==> config.mk <==
export PLATFORM = ihp-sg13g2
export DESIGN_NAME = tff_count_ctrl
export DESIGN_NICKNAME = d
export VERILOG_FILES = /design/src/rtl/tff_count_ctrl.sv
export SDC_FILE = /design/constraint.sdc
export NUM_CORES = 1
export LEC_CHECK = 0
export ABC_AREA = 1
export BUFFER_PORTS_ARGS = -buffer_cell sg13g2_buf_2
export CAP_MARGIN = 10
export CELL_PAD_IN_SITES_DETAIL_PLACEMENT = 0
export CELL_PAD_IN_SITES_GLOBAL_PLACEMENT = 2
export CORE_UTILIZATION = 32
export CTS_CLUSTER_DIAMETER = 30
export DETAILED_ROUTE_END_ITERATION = 16
export GPL_TIMING_DRIVEN = 0
export PLACE_DENSITY = 0.83
export SLEW_MARGIN = 20
export SYNTH_ARGS = -nofsm -noshare
export SYNTH_HDL_FRONTEND = slang
export SYNTH_SLANG_ARGS = --single-unit
==> constraint.sdc <==
create_clock -name clk -period 2.64 [get_ports clk]
set_input_delay 0.528 -clock clk [delete_from_list [all_inputs] [get_ports clk]]
set_output_delay 0.528 -clock clk [all_outputs]
set_load 0.05 [all_outputs]
==> src/rtl/tff_count_ctrl.sv <==
// Toggle-vector sequencer for a bank of external T flip-flops.
// The bank holds the count; this block decides each cycle which cells toggle
// so that the bank's next value is a clear, load, hold or modulo up/down count step.
module tff_count_ctrl #(
  parameter int unsigned WIDTH = 4
) (
  input  logic             clk,
  input  logic             rst_n,
  input  logic             start,
  input  logic             stop,
  input  logic             hold,
  input  logic             up_dn,
  input  logic             one_shot,
  input  logic [WIDTH-1:0] modulus,
  input  logic             load,
  input  logic [WIDTH-1:0] load_val,
  input  logic [WIDTH-1:0] q_vec,
  output logic [WIDTH-1:0] t_vec,
  output logic             busy,
  output logic             tc,
  output logic             done
);

  typedef enum logic [2:0] {
    ST_INIT  = 3'd0,
    ST_IDLE  = 3'd1,
    ST_RUN   = 3'd2,
    ST_PAUSE = 3'd3,
    ST_DONE  = 3'd4
  } state_e;

  state_e           state_q, state_d;
  logic             busy_q, busy_d;
  logic             tc_q, tc_d;
  logic             done_q, done_d;
  logic [WIDTH-1:0] next_val;

  logic [WIDTH-1:0] mod_m1;
  logic [WIDTH-1:0] term_val;
  logic [WIDTH-1:0] step_val;
  logic [WIDTH-1:0] wrap_val;
  logic             out_of_range;

  // Count arithmetic; modulus 0 wraps naturally to all-ones, i.e. M = 2**WIDTH.
  always_comb begin
    mod_m1       = modulus - WIDTH'(1);
    term_val     = up_dn ? mod_m1 : '0;
    step_val     = up_dn ? (q_vec + WIDTH'(1)) : (q_vec - WIDTH'(1));
    wrap_val     = up_dn ? '0 : mod_m1;
    out_of_range = (modulus != '0) && (q_vec >= modulus);
  end

  // Next-state and desired next bank value; default leaves the bank untouched.
  always_comb begin
    state_d  = state_q;
    next_val = q_vec;
    tc_d     = 1'b0;
    done_d   = 1'b0;

    if (stop) begin
      state_d = ST_IDLE;
    end else if (state_q == ST_INIT) begin
      // The bank has no reset of its own: clear it on the first cycle out of reset.
      next_val = '0;
      state_d  = ST_IDLE;
    end else if (load) begin
      next_val = load_val;
      if (state_q == ST_DONE) begin
        state_d = ST_IDLE;
      end
    end else begin
      case (state_q)
        ST_IDLE: begin
          if (start) begin
            state_d = ST_RUN;
          end
        end
        ST_RUN: begin
          if (hold) begin
            state_d = ST_PAUSE;
          end else if (out_of_range) begin
            // Recovery from an out-of-range load is not a terminal step.
            next_val = wrap_val;
          end else if (q_vec == term_val) begin
            tc_d = 1'b1;
            if (one_shot) begin
              done_d  = 1'b1;
              state_d = ST_DONE;
            end else begin
              next_val = wrap_val;
            end
          end else begin
            next_val = step_val;
          end
        end
        ST_PAUSE: begin
          if (!hold && start) begin
            state_d = ST_RUN;
          end
        end
        ST_DONE: begin
          if (start) begin
            state_d = ST_RUN;
          end
        end
        default: begin
          state_d = ST_IDLE;
        end
      endcase
    end

    busy_d = (state_d == ST_RUN) || (state_d == ST_PAUSE);
  end

  // Toggle only the bits that differ; forced quiet while reset is asserted.
  always_comb begin
    t_vec = rst_n ? (q_vec ^ next_val) : '0;
  end

  // State and registered status pulses.
  always_ff @(posedge clk or negedge rst_n) begin
    if (!rst_n) begin
      state_q <= ST_INIT;
      busy_q  <= 1'b0;
      tc_q    <= 1'b0;
      done_q  <= 1'b0;
    end else begin
      state_q <= state_d;
      busy_q  <= busy_d;
      tc_q    <= tc_d;
      done_q  <= done_d;
    end
  end

  assign busy = busy_q;
  assign tc   = tc_q;
  assign done = done_q;

endmodule

# Word-level counts from Yosys, hierarchy flattened
# Index checks and enable logic that the tools add are counted.
[word_totals]
elab_cells = 61
inputBits = 20
mem_count = 0
latch_bits = 0
reg_bits = 6
mem_bits_rw = 0
mem_bits_ro = 0
[op_classes]
magnitude_cmp = 1
n_mul = 0
n_eq_ne = 7
shifts = 0
bitwise_logic = 1
n_mux = 38
n_reduce_logical = 7
div = 0
n_addsub = 3
[op_table]
columns = ["operator", "count"]
rows = [
  ["two-way mux 4 bit", 12],
  ["two-way mux 3 bit", 10],
  ["two-way mux 1 bit", 15],
  ["equality test 3 x 2 -> 1 bit, second input constant", 4],
  ["case mux 3 bit (3 select lines)", 1],
  ["subtractor 4 x 1 -> 4 bit, second input constant", 2],
  ["adder 4 x 1 -> 4 bit, second input constant", 1],
  ["equality test 4 bit", 1],
  ["greater-or-equal comparator 4 bit", 1],
  ["nonzero test 4 bit", 1],
  ["bitwise XOR 4 bit", 1],
  ["equality test 3 x 1 -> 1 bit, second input constant", 1],
  ["equality test 3 bit, second input constant", 1],
  ["logical NOT 3 bit", 1],
  ["logical AND 1 bit", 2],
  ["OR reduction 2 bit", 1],
  ["logical NOT 1 bit", 1],
  ["logical OR 1 bit", 1],
]

# Longest topological paths before layout
# Gate-level depths: netlist (run 1).
[logic_depth]
depth_word = 12
mapped_depth = 18

# Least setup slack after synthesis (run 1)
# Ideal clock, no wire load.
[synth_path]
path_kind = "input to output"
from = "input port q_vec[2]"
to = "output port t_vec[1]"
path_slack_ns = 0.385
t_required_ns = 2.112
arrival_ns = 1.727
stages = 16
cell_sequence = "buf_8 -> nand2_2 -> nand3_1 -> nor2_1 -> nand2_1 -> nor2_2 -> nand2_2 -> nor2_2 -> nand2_1 -> nand2_1 -> nand2_1 -> nand2_1 -> nand2_1 -> nand2_2 -> a21oi_1 -> nor2_1"
[synth_between]
elab_chain_len = 10
elab_cells_between_ends = 12
[synth_lines]
columns = ["element", "line_no", "rtl"]
rows = [
  ["start, declared", "17", "input logic [WIDTH-1:0] q_vec,"],
  ["greater-or-equal comparator 4 bit or equality test 4 bit (tied branches)", "50, 84", ""],
  ["logical AND 1 bit or two-way mux 4 bit (tied branches)", "50, 84", ""],
  ["two-way mux 4 bit (*)", "81", "end else if (out_of_range) begin"],
  ["two-way mux 4 bit (*)", "79", "if (hold) begin"],
  ["two-way mux 4 bit (*)", "72", "case (state_q)"],
  ["two-way mux 4 bit (*)", "66", "end else if (load) begin"],
  ["two-way mux 4 bit (*)", "62", "end else if (state_q == ST_INIT) begin"],
  ["two-way mux 4 bit (*)", "60", "if (stop) begin"],
  ["bitwise XOR 4 bit (*)", "117", "t_vec = rst_n ? (q_vec ^ next_val) : '0;"],
  ["two-way mux 4 bit (*)", "117", ""],
  ["end, declared", "18", "output logic [WIDTH-1:0] t_vec,"],
]
# Mark *: on every way between the ends. The rest lies on a longest branch, timed or not.

# Worst setup path after layout (run 1)
[layout_path]
from = "input port q_vec[2]"
to = "output port t_vec[2]"
[layout_between]
elab_chain_len = 11
elab_cells_between_ends = 16
[layout_lines]
columns = ["element", "line_no", "rtl"]
rows = [
  ["subtractor 4 x 1 -> 4 bit or adder 4 x 1 -> 4 bit (tied branches)", "48", "step_val = up_dn ? (q_vec + WIDTH'(1)) : (q_vec - WIDTH'(1));"],
  ["two-way mux 4 bit", "48", ""],
  ["two-way mux 4 bit", "84", "end else if (q_vec == term_val) begin"],
  ["two-way mux 4 bit", "81", ""],
  ["two-way mux 4 bit", "79", ""],
  ["two-way mux 4 bit", "72", ""],
  ["two-way mux 4 bit", "66", ""],
  ["two-way mux 4 bit", "62", ""],
  ["two-way mux 4 bit", "60", ""],
  ["bitwise XOR 4 bit (*)", "117", ""],
  ["two-way mux 4 bit (*)", "117", ""],
]
# Marks and branches as above.

==> results.rst, run 1 <==
.. list-table::
   :header-rows: 1

   * - Metric
     - Value
   * - Global routing Metal3 resource utilization
     - 6.91%
   * - Number of nets with antenna violations after routing
     - 0
   * - Startpoint of the tightest hold check path
     - state_q[0]$_DFF_PN0_
   * - Sum of buffers and inverters on the critical path
     - 3
   * - Tap cell instance count
     - 0
   * - Arrival time reported for the critical path endpoint
     - between 1.5 and 2 ns
   * - Post-layout nets
     - 222
   * - Final antenna diode count
     - 0
   * - Wire length after detailed routing
     - ~3.7 mm
   * - Share of Yosys cell area claimed by the top area cell type
     - 22.2%
   * - Final global-route overflow total
     - 0
   * - Achievable Freq
     - between 400 and 500 MHz
   * - Clock-pin slew reported for the worst setup and hold paths after clock tree synthesis
     - around 0.03 ns
   * - Endpoint required time on the critical path
     - approximately 2.1 ns
   * - Number of buffers added by the clock tree synthesis step
     - 3
   * - Crit. End Element
     - output port
   * - Leakage dissipation
     - around 190 nW
   * - Synthesized Nets
     - between 150 and 200
   * - Unrepaired setup endpoints after global routing
     - no
   * - Fraction of final layout cells with drive strength greater than 1
     - between 20% and 30%
   * - Die Area
     - 11500 um2
   * - Top area cells in the synthesized netlist
     - nand2_1 22%, dfrbpq_1 18%, a21oi_1 9.2%
   * - Post-placement cell area
     - about 1900 um2
   * - Pin count of the biggest net entering global routing
     - 9
   * - CP delay by family, top
     - simple AND/OR/NAND/NOR gates
   * - Startpoint of the worst-slack reg-to-reg timing path
     - state_q[1]$_DFF_PN0_
   * - CP max-delay cell
     - buf_2
   * - Height of the die
     - approximately 110 um
   * - CTS-repair resized insts
     - 0
   * - Most Crowded Layer GR
     - Metal2
   * - Synthesized-area fraction occupied by and/or/nand/nor cells
     - between 50% and 60%
   * - Last weighted congestion value of the routability-driven placer
     - approximately 0.50
   * - Final non-filler cell total
     - 200
   * - Smallest hold slack
     - 0.408 ns
   * - # placed instances
     - about 200
   * - Count of hold-fix buffers inserted at cts
     - 0
   * - Number of placement rows
     - 18
   * - Final period utilization
     - ~90%
   * - Count of endpoints failing setup in the final report
     - 0
   * - Vias in the first global route
     - about 1100
   * - Warnings, synthesis
     - 1
   * - Worst-case setup margin in the final layout
     - about 0.21 ns
   * - Avg Vias per Cell
     - roughly 5.4
   * - Power per cell area
     - around 150 nW/um2
   * - Reg-to-reg endpoint
     - busy$_DFF_PN0_
   * - Number of antenna violations at the first check in global routing
     - 0
   * - Clock sink total
     - 6
   * - Vias after detailed routing
     - between 1000 and 1500
   * - Overall routing resource usage
     - around 4.6%
   * - Worst min-delay path category
     - reg -> reg
   * - Largest incremental delay on the critical path
     - ~0.15 ns
   * - Root buffer selected by CTS
     - buf_4
   * - Fraction of the core area covered by cells at the end of the flow
     - between 30% and 40%
   * - Classification of the worst setup path
     - in -> out
   * - Max-Slew Margin vs Limit
     - a little under nine tenths
   * - Global-route wire length before repair
     - between 6 and 7 mm
   * - Fraction of the mapped netlist area in compound gates
     - between 15 and 20%
   * - Maximum capacitance violations
     - 0
   * - Count of buffers added by post-CTS timing repair for setup
     - 0
   * - GR Metal4 Demand/Resource
     - 0%
   * - Cell Area, Synth
     - ~1700 um2
   * - Tightest Pin Transition
     - between 0.3 and 0.4 ns
   * - Critical Path Start Type
     - primary input
   * - Max-fanout violation count
     - 0
   * - TritonCTS clock tree
     - built
   * - Share of cell area taken by muxes after synthesis
     - 0%
   * - Run status
     - complete, no violations
   * - Top cell type by total area after synthesis
     - nand2_1
   * - Worst slack after detailed placement
     - around 0.15 ns
   * - Drt first pass iters
     - 4
   * - Detailed-placement wirelength estimate
     - 3.24 mm
   * - Dominant combinational cell family by area after synthesis
     - simple AND/OR/NAND/NOR gates
   * - Chip width
     - ~110 um
   * - Setup_tns
     - 0 ns
   * - Final-report hold violation count
     - 0
   * - Seq cells post-synth
     - 6
   * - Post-layout instance area
     - between 1500 and 2000 um2
   * - Synth cell types
     - 23
   * - Metal2 routing resource usage after global routing
     - 12.2%
   * - Area growth from synthesis to layout
     - 17.2%
   * - DR DRC count
     - 0
   * - Worst reg-to-reg setup slack
     - around 1.4 ns
   * - Cell depth of the worst hold path
     - 2
   * - Seq/Total Area, Yosys
     - between 15 and 20%
   * - # fillers
     - around 350
   * - Drt first-iter violations
     - 26
   * - Buffers on Ports
     - 25
   * - Sink of the worst hold path
     - state_q[0]$_DFF_PN0_
   * - Number of top-level pins
     - 27
   * - Most used cell, CP
     - nand2_1
   * - Top fanout value on the critical path
     - 8
   * - Crit-path cells
     - buf_8 > buf_2 > nand2_2 > nand3_1 > nor2_1 > nand2_1 > nor2_2 > nand2_2 > nor2_2 > nand2_1 > nand2_1 > nand2_1 > nand2_1 > nand2_1 > nand2_2 > a21oi_1 > nor2_1 > buf_2
   * - Overall Power
     - slightly below 300 uW
   * - H-tree Lvls
     - 1
   * - Maximum root-to-sink buffer count
     - 2
   * - Core Area
     - 4900 um2
   * - Worst VDD drop
     - about 760 uV
   * - Starting utilization of the core area
     - between 30% and 40%
   * - Final Max Tran Viols
     - 0
   * - Cell count after synthesis
     - 170
   * - Routed wire per std cell
     - around 19 um
   * - Xor/xnor share of the synthesized area
     - about 3.5%
   * - Clock Skew
     - roughly 0.00096 ns
   * - Clock latency at the later pin of the worst-skew pair
     - approximately 0.16 ns
   * - Per-instance average area after synthesis
     - about 9.8 um2
   * - Reg2Reg Depth
     - 7
   * - Final critical-path required period
     - 2.43 ns
## worst max-delay path by stage
stage / to / startpoint / cells past startpoint
after floorplan: t_vec[1] / q_vec[2] / 16
after global placement: t_vec[1] / q_vec[1] / 18
after detailed placement: t_vec[2] / q_vec[2] / 18
after CTS: t_vec[2] / q_vec[2] / 18
after global routing: t_vec[2] / q_vec[2] / 18
final: t_vec[2] / q_vec[2] / 18
## worst reg2reg max path: stages, from the launching register on
cell,delay (ns)
dfrbpq_1,0.22
inv_1,0.09
nor3_1,0.20
nand2_2,0.16
inv_1,0.10
nand2_1,0.07
a221oi_1,0.17
nor2b_1,0.07
## synthesized netlist by cell type
master / n
inv_2: 1
buf_8: 1
buf_4: 1
nor4_1: 1
nor2_2: 4
dfrbpq_1: 6
xor2_1: 1
nand2_1: 51
nand2_2: 10
a22oi_1: 1
xnor2_1: 3
inv_1: 22
a221oi_1: 2
nor3_1: 3
inv_4: 1
o21ai_1: 7
a21oi_1: 17
and2_1: 1
nor2b_1: 5
nand2b_1: 3
nand3_1: 17
or2_1: 1
nor2_1: 11
## state kept, by name, summed over array words and instances, names as in the netlist
signal	count
state_q	3
busy	1
done	1
tc	1
## power by group
| group | internal [mW] | switching (mW) | total [mW] |
|---|---|---|---|
| clock | 0.0413 | 0.0191 | 0.0606 |
| sequential | 0.128 | 0.00280 | 0.131 |
| combinational | 0.0409 | 0.0642 | 0.105 |
## layer usage
metal | wire, um | share of wire (%)
Metal2 | 2110 | 56
Metal3 | 1510 | 40
Metal4 | 114 | 3.1
Metal5 | 0 | 0
## layout make-up
type                    instances  area [um2]  area share [%]
flip-flops and latches          6         294            15.0
clock buffers                   3        43.5            2.22
repair buffers                 27         243            12.4
plain buffers                   2        38.1            1.95
inverters                      24         138            7.04
multi-input cells             138        1200            61.4
## kinds of logic (layout without fill, tap and decap cells)
family                 Yosys count  after routing
XOR/XNOR                         4              4
flip-flops                       6              6
AO/OA/AOI/OAI                   27             27
buffers and inverters           26             56
AND/OR/NAND/NOR                107            107
## cell usage in the layout (no fill, tap or decap)
master | Yosys | routed
nor2_2 | 4 | 4
inv_2 | 1 | 1
and2_1 | 1 | 1
a22oi_1 | 1 | 1
nand2_1 | 51 | 51
buf_8 | 1 | 1
a221oi_1 | 2 | 2
xnor2_1 | 3 | 3
a21oi_1 | 17 | 17
buf_1 | 0 | 1
buf_2 | 0 | 26
inv_1 | 22 | 22
xor2_1 | 1 | 1
buf_4 | 1 | 4
nor4_1 | 1 | 1
dfrbpq_1 | 6 | 6
nand2_2 | 10 | 10
inv_4 | 1 | 1
nor3_1 | 3 | 3
or2_1 | 1 | 1
nand2b_1 | 3 | 3
o21ai_1 | 7 | 7
nand3_1 | 17 | 17
nor2_1 | 11 | 11
nor2b_1 | 5 | 5
Power figures use the tool's default switching activity.
==> run 2: changes to the inputs <==
PLACE_DENSITY = 0.87   (was 0.83)
==> run 2 against run 1 <==
Against the previous run: clock skew decreased by 0.00063 ns; sequential cell count unchanged; register-to-register slack about the same; non-clock buffer count unchanged; count of clock-buffer cells in the layout unchanged; critical endpoint unchanged; largest cell class unchanged.
==> results.rst, run 2 (synthesis gave the netlist of run 1 again) <==
.. list-table::
   :header-rows: 1

   * - Metric
     - Value
   * - Tap cell instance count
     - 0
   * - CP max-delay cell
     - buf_2
   * - Chip width
     - 107 um
   * - Smallest hold slack
     - around 0.42 ns
   * - Achievable Freq
     - about 410 MHz
   * - Detailed-placement wirelength estimate
     - ~3.3 mm
   * - Most common library cell in the layout ignoring fill and taps
     - nand2_1
   * - Area occupied by registers
     - just under 300 um2
   * - Root buffer selected by CTS
     - buf_4
   * - Crit. End Element
     - output port
   * - Maximum root-to-sink buffer count
     - 2
   * - Last weighted congestion value of the routability-driven placer
     - between 0.4 and 0.5
   * - Worst-case setup margin in the final layout
     - between 0.2 and 0.25 ns
   * - Wire length after detailed routing
     - between 3 and 4 mm
   * - Die Area
     - 11500 um2
   * - Post-placement cell area
     - 1910 um2
   * - Drt first pass iters
     - 4
   * - Startpoint of the worst-slack reg-to-reg timing path
     - state_q[1]$_DFF_PN0_
   * - Core Area
     - just under 5000 um2
   * - Max-fanout violation count
     - 0
   * - Final non-filler cell total
     - 200
   * - Commonest non-fill, non-tap cells in the layout
     - 51 x nand2_1, 26 x buf_2, 22 x inv_1
   * - Reg2Reg Depth
     - 7
   * - Number of antenna violations at the first check in global routing
     - 0
   * - Vias after detailed routing
     - 1080
   * - Final period utilization
     - 92.2%
   * - Cell depth of the worst hold path
     - 2
   * - Final Max Tran Viols
     - 0
   * - Pin count of the biggest net entering global routing
     - 9
   * - Worst Setup SP
     - q_vec[2]
   * - Clock Skew
     - between 0.0003 and 0.0004 ns
   * - Count of buffers added by post-CTS timing repair for setup
     - 0
   * - Unrepaired setup endpoints after global routing
     - no
   * - Height of the die
     - roughly 110 um
   * - Fraction of the core area covered by cells at the end of the flow
     - between 30 and 40%
   * - # placed instances
     - roughly 200
   * - Final-report hold violation count
     - 0
   * - Count of endpoints failing setup in the final report
     - 0
   * - Final global-route overflow total
     - 0
   * - Crit-path cells
     - buf_8 > buf_2 > nand2_2 > nand3_1 > nor2_1 > nand2_1 > nor2_2 > nand2_2 > nor2_2 > nand2_1 > nand2_1 > nand2_1 > nand2_1 > nand2_1 > nand2_2 > nand3_1 > nand2_1 > nor2_1 > buf_2
   * - # fillers
     - approximately 350
   * - Top fanout value on the critical path
     - 8
   * - Endpoint required time on the critical path
     - 2.11 ns
   * - Maximum capacitance violations
     - 0
   * - Area occupied by multi-input gates
     - approximately 1200 um2
   * - Number of top-level pins
     - 27
   * - Power per cell area
     - 153 nW/um2
   * - Buffers on Ports
     - 25
   * - Most used cell, CP
     - nand2_1
   * - TritonCTS clock tree
     - built
   * - Count of hold-fix buffers inserted at cts
     - 0
   * - Final critical-path required period
     - about 2.4 ns
   * - Setup_tns
     - 0 ns
   * - Starting utilization of the core area
     - 34.1%
   * - Register with the most flip-flops
     - state_q
   * - Number of buffers added by the clock tree synthesis step
     - 3
   * - Run status
     - complete, no violations
   * - Clock-pin slew reported for the worst setup and hold paths after clock tree synthesis
     - ~0.03 ns
   * - Area growth from synthesis to layout
     - 17.2%
   * - DR DRC count
     - 0
   * - Vias in the first global route
     - 1100
   * - Flip-flop count of the largest register after layout
     - 3
   * - Worst slack after detailed placement
     - 0.155 ns
   * - Post-layout instance area
     - 1960 um2
   * - Final antenna diode count
     - 0
   * - Clock latency at the later pin of the worst-skew pair
     - roughly 0.15 ns
   * - Global-route wire length before repair
     - 6.19 mm
   * - Startpoint of the tightest hold check path
     - state_q[0]$_DFF_PN0_
   * - Max-Slew Margin vs Limit
     - 86.3%
   * - Worst min-delay path category
     - reg -> reg
   * - Largest incremental delay on the critical path
     - 0.13 ns
   * - Arrival time reported for the critical path endpoint
     - 1.91 ns
   * - Clock sink total
     - 6
   * - Leakage dissipation
     - roughly 190 nW
   * - Drt first-iter violations
     - 35
   * - Post-layout nets
     - 222
   * - Worst VDD drop
     - 933 uV
   * - Number of placement rows
     - 18
   * - H-tree Lvls
     - 1
   * - Classification of the worst setup path
     - in -> out
   * - Number of nets with antenna violations after routing
     - 0
   * - Critical Path Start Type
     - primary input
   * - Avg Vias per Cell
     - around 5.4
   * - Fraction of final layout cells with drive strength greater than 1
     - a little under a quarter
   * - Tightest Pin Transition
     - about 0.34 ns
   * - Routed wire per std cell
     - 19.2 um
   * - Overall routing resource usage
     - roughly 4.7%
   * - Overall Power
     - around 300 uW
## run 2: layer usage
| layer | routed length, um | track usage [%] |
|---|---|---|
| Metal5 | 0 | 0 |
| Metal4 | 21 | 0 |
| Metal2 | 2270 | 12.2 |
| Metal3 | 1550 | 7.20 |
## run 2: worst max-delay path, delay by kind of cell
kind                   cells  cell delay (ns)
buffers and inverters      3             0.31
and+or+nand+nor           16             1.04
## run 2: report_power, final
part           switching, mW  internal, mW
registers            0.00282         0.128
logic                 0.0665        0.0409
clock network         0.0193        0.0413
## run 2: what timing repair did
action,CTS,global route
gates resized for setup,0,1
hold endpoints to repair,0,0
endpoints found under the setup margin,0,2
## run 2: layout make-up
class	instances	share of cell area, %
inverters	24	7.04
repair buffers	27	12.4
multi-input cells	138	61.4
clock buffers	3	2.22
plain buffers	2	1.95
flip-flops and latches	6	15.0
## run 2: path summary, 6_finish.rpt
kind	end	slack, ns
max	t_vec[2]	0.20
min	state_q[0]$_DFF_PN0_	0.42
max reg2reg	busy$_DFF_PN0_	1.43
min reg2reg	state_q[0]$_DFF_PN0_	0.42
max in group asynchronous	done$_DFF_PN0_	2.02
min in group asynchronous	state_q[1]$_DFF_PN0_	0.60
==> run 3: changes to the inputs <==
CORE_UTILIZATION = 33   (was 32)
CTS_BUF_LIST = sg13g2_buf_8   (was default)
PLACE_DENSITY = 0.9   (was 0.87)
==> run 3 against run 2 <==
Against the previous run: worst hold slack worse by 0.0053 ns; sequential cell count unchanged; maximum frequency decreased by 0.12%; highest routed layer unchanged.
==> results.rst, run 3 (synthesis gave the netlist of run 1 again) <==
.. list-table::
   :header-rows: 1

   * - Metric
     - Value
   * - Run status
     - complete, no violations
   * - Global-route wire length before repair
     - 6.16 mm
   * - Post-placement cell area
     - about 1900 um2
   * - Detailed-placement wirelength estimate
     - 3.31 mm
   * - Maximum root-to-sink buffer count
     - 2
   * - Cell internal power dissipation
     - 252 uW
   * - Buffers on Ports
     - 25
   * - Number of buffers added by the clock tree synthesis step
     - 3
   * - Count of buffers added by post-CTS timing repair for setup
     - 0
   * - Die Area
     - about 11000 um2
   * - Max-fanout violation count
     - 0
   * - Clock Skew
     - 0.000218 ns
   * - Fraction of the core area covered by cells at the end of the flow
     - between 40 and 50%
   * - Core Area
     - just under 5000 um2
   * - Number of antenna violations at the first check in global routing
     - 0
   * - Last weighted congestion value of the routability-driven placer
     - 0.475
   * - Routed wire per std cell
     - roughly 19 um
   * - Leakage dissipation
     - approximately 180 nW
   * - Count of endpoints failing setup in the final report
     - 0
   * - Clock-pin slew reported for the worst setup and hold paths after clock tree synthesis
     - roughly 0.020 ns
   * - Critical Path Start Type
     - primary input
   * - Final Max Tran Viols
     - 0
   * - Flip-flop count of the largest register after layout
     - 3
   * - Commonest non-fill, non-tap cells in the layout
     - 51 x nand2_1, 26 x buf_2, 22 x inv_1
   * - Smallest hold slack
     - approximately 0.4 ns
   * - Area growth from synthesis to layout
     - 18.8%
   * - Top fanout value on the critical path
     - 8
   * - Overall routing resource usage
     - ~4.9%
   * - Metal3 WL post-DR
     - roughly 1.6 mm
   * - Most common library cell in the layout ignoring fill and taps
     - nand2_1
   * - Drt first pass iters
     - 4
   * - Clock sink total
     - 6
   * - DR DRC count
     - 0
   * - Overall Power
     - 345 uW
   * - Avg Vias per Cell
     - around 5.5
   * - Worst VDD drop
     - roughly 580 uV
   * - Post-layout instance area
     - approximately 2000 um2
   * - Pin count of the biggest net entering global routing
     - 9
   * - Switching power of the nets
     - 93.0 uW
   * - Wire length on Metal4
     - between 60 and 70 um
   * - Maximum capacitance violations
     - 0
   * - Portion of total power attributed to combinational logic
     - 30.8%
   * - Number of top-level pins
     - 27
   * - Height of the die
     - 106 um
   * - Vias in the first global route
     - approximately 1100
   * - Switching share of total power
     - 26.9%
   * - Post-layout nets
     - 222
   * - Fraction of final layout cells with drive strength greater than 1
     - between 20% and 30%
   * - Proportion of power drawn by flip-flops and latches
     - between 30% and 40%
   * - Clock latency at the later pin of the worst-skew pair
     - around 0.12 ns
   * - Setup_tns
     - 0 ns
   * - Final-report hold violation count
     - 0
   * - Final critical-path required period
     - 2.44 ns
   * - Arrival time reported for the critical path endpoint
     - 1.91 ns
   * - Register with the most flip-flops
     - state_q
   * - Unrepaired setup endpoints after global routing
     - no
   * - Final antenna diode count
     - 0
   * - Final period utilization
     - a little over 90%
   * - Clock group share of total power
     - 31.3%
   * - Wire length after detailed routing
     - 3.82 mm
   * - Number of nets with antenna violations after routing
     - 0
   * - Drt first-iter violations
     - 71
   * - H-tree Lvls
     - 1
   * - Vias after detailed routing
     - 1091
   * - Root buffer selected by CTS
     - buf_8
   * - TritonCTS clock tree
     - built
   * - Starting utilization of the core area
     - between 30% and 40%
   * - Achievable Freq
     - between 400 and 500 MHz
   * - Max-Slew Margin vs Limit
     - about 85%
   * - Chip width
     - between 100 and 150 um
   * - Tightest Pin Transition
     - ~0.37 ns
   * - Crit. End Element
     - output port
   * - Final global-route overflow total
     - 0
   * - Power per cell area
     - 174 nW/um2
   * - Number of placement rows
     - 18
   * - # fillers
     - around 340
   * - Wire length on Metal2
     - between 2 and 2.5 mm
   * - Classification of the worst setup path
     - in -> out
   * - Endpoint required time on the critical path
     - about 2.1 ns
   * - Tap cell instance count
     - 0
   * - Worst min-delay path category
     - reg -> reg
==> run 3: stage by stage <==
stage / cells / setup slack [ns]
6_report: 200 / 0.202
5_1_grt: 200 / 0.0429
4_1_cts: 200 / 0.124
3_5_place_dp: 197 / 0.129
3_3_place_gp: 195 / 0.247
2_1_floorplan: 170 / 0.385
==> run 3: critical path: stages <==
cell and delay [ns]:
buf_8 0.06, buf_2 0.12, nand2_2 0.06, nand3_1 0.08, nor2_1 0.07, nand2_1 0.06
nor2_2 0.11, nand2_2 0.12, nor2_2 0.11, nand2_1 0.07, nand2_1 0.04, nand2_1 0.05
nand2_1 0.04, nand2_1 0.06, nand2_2 0.04, a21oi_1 0.06, nor2_1 0.07, buf_2 0.15
==> run 3: area by class of cell <==
| type | instances | area, um2 | area share (%) |
|---|---|---|---|
| multi-input cells | 138 | 1200 | 60.5 |
| flip-flops and latches | 6 | 294 | 14.8 |
| repair buffers | 27 | 243 | 12.2 |
| inverters | 24 | 138 | 6.95 |
| clock buffers | 3 | 70.8 | 3.56 |
| plain buffers | 2 | 38.1 | 1.92 |
==> run 3: final timing paths <==
| kind | depth (start not counted) | startpoint | endpoint | slack [ns] |
|---|---|---|---|---|
| hold / removal | 2 | state_q[0]$_DFF_PN0_ | state_q[0]$_DFF_PN0_ | 0.41 |
| min in group asynchronous | 1 | rst_n | state_q[0]$_DFF_PN0_ | 0.64 |
| hold reg to reg | 2 | state_q[0]$_DFF_PN0_ | state_q[0]$_DFF_PN0_ | 0.41 |
| max in group asynchronous | 1 | rst_n | tc$_DFF_PN0_ | 1.98 |
| setup reg to reg | 7 | state_q[1]$_DFF_PN0_ | busy$_DFF_PN0_ | 1.39 |
| setup / recovery | 18 | q_vec[2] | t_vec[2] | 0.20 |
==> run 3: timing repair <==
item,4_1_cts,5_1_grt
endpoints found under the setup margin,0,4
hold buffers,0,0
endpoints found under the hold margin,0,0
gates resized for setup,0,1
==> run 3: power groups by stage <==
stage                     clock (mW)  combinational (mW)  sequential, mW
after floorplan                    0              0.0709           0.133
after global placement             0               0.104           0.132
after detailed placement           0               0.106           0.132
after CTS                      0.109               0.107           0.131
after global routing           0.113               0.119           0.132
final                          0.108               0.106           0.131
==> run 3: layer usage <==
| metal | part of all wire, % | track usage [%] | up-vias |
|---|---|---|---|
| Metal5 | 0 | 0 | - |
| Metal4 | 1.7 | 0 | 0 |
| Metal3 | 41 | 6.59 | 12 |
| Metal2 | 57 | 13.7 | 473 |
| Metal1 | - | - | 606 |
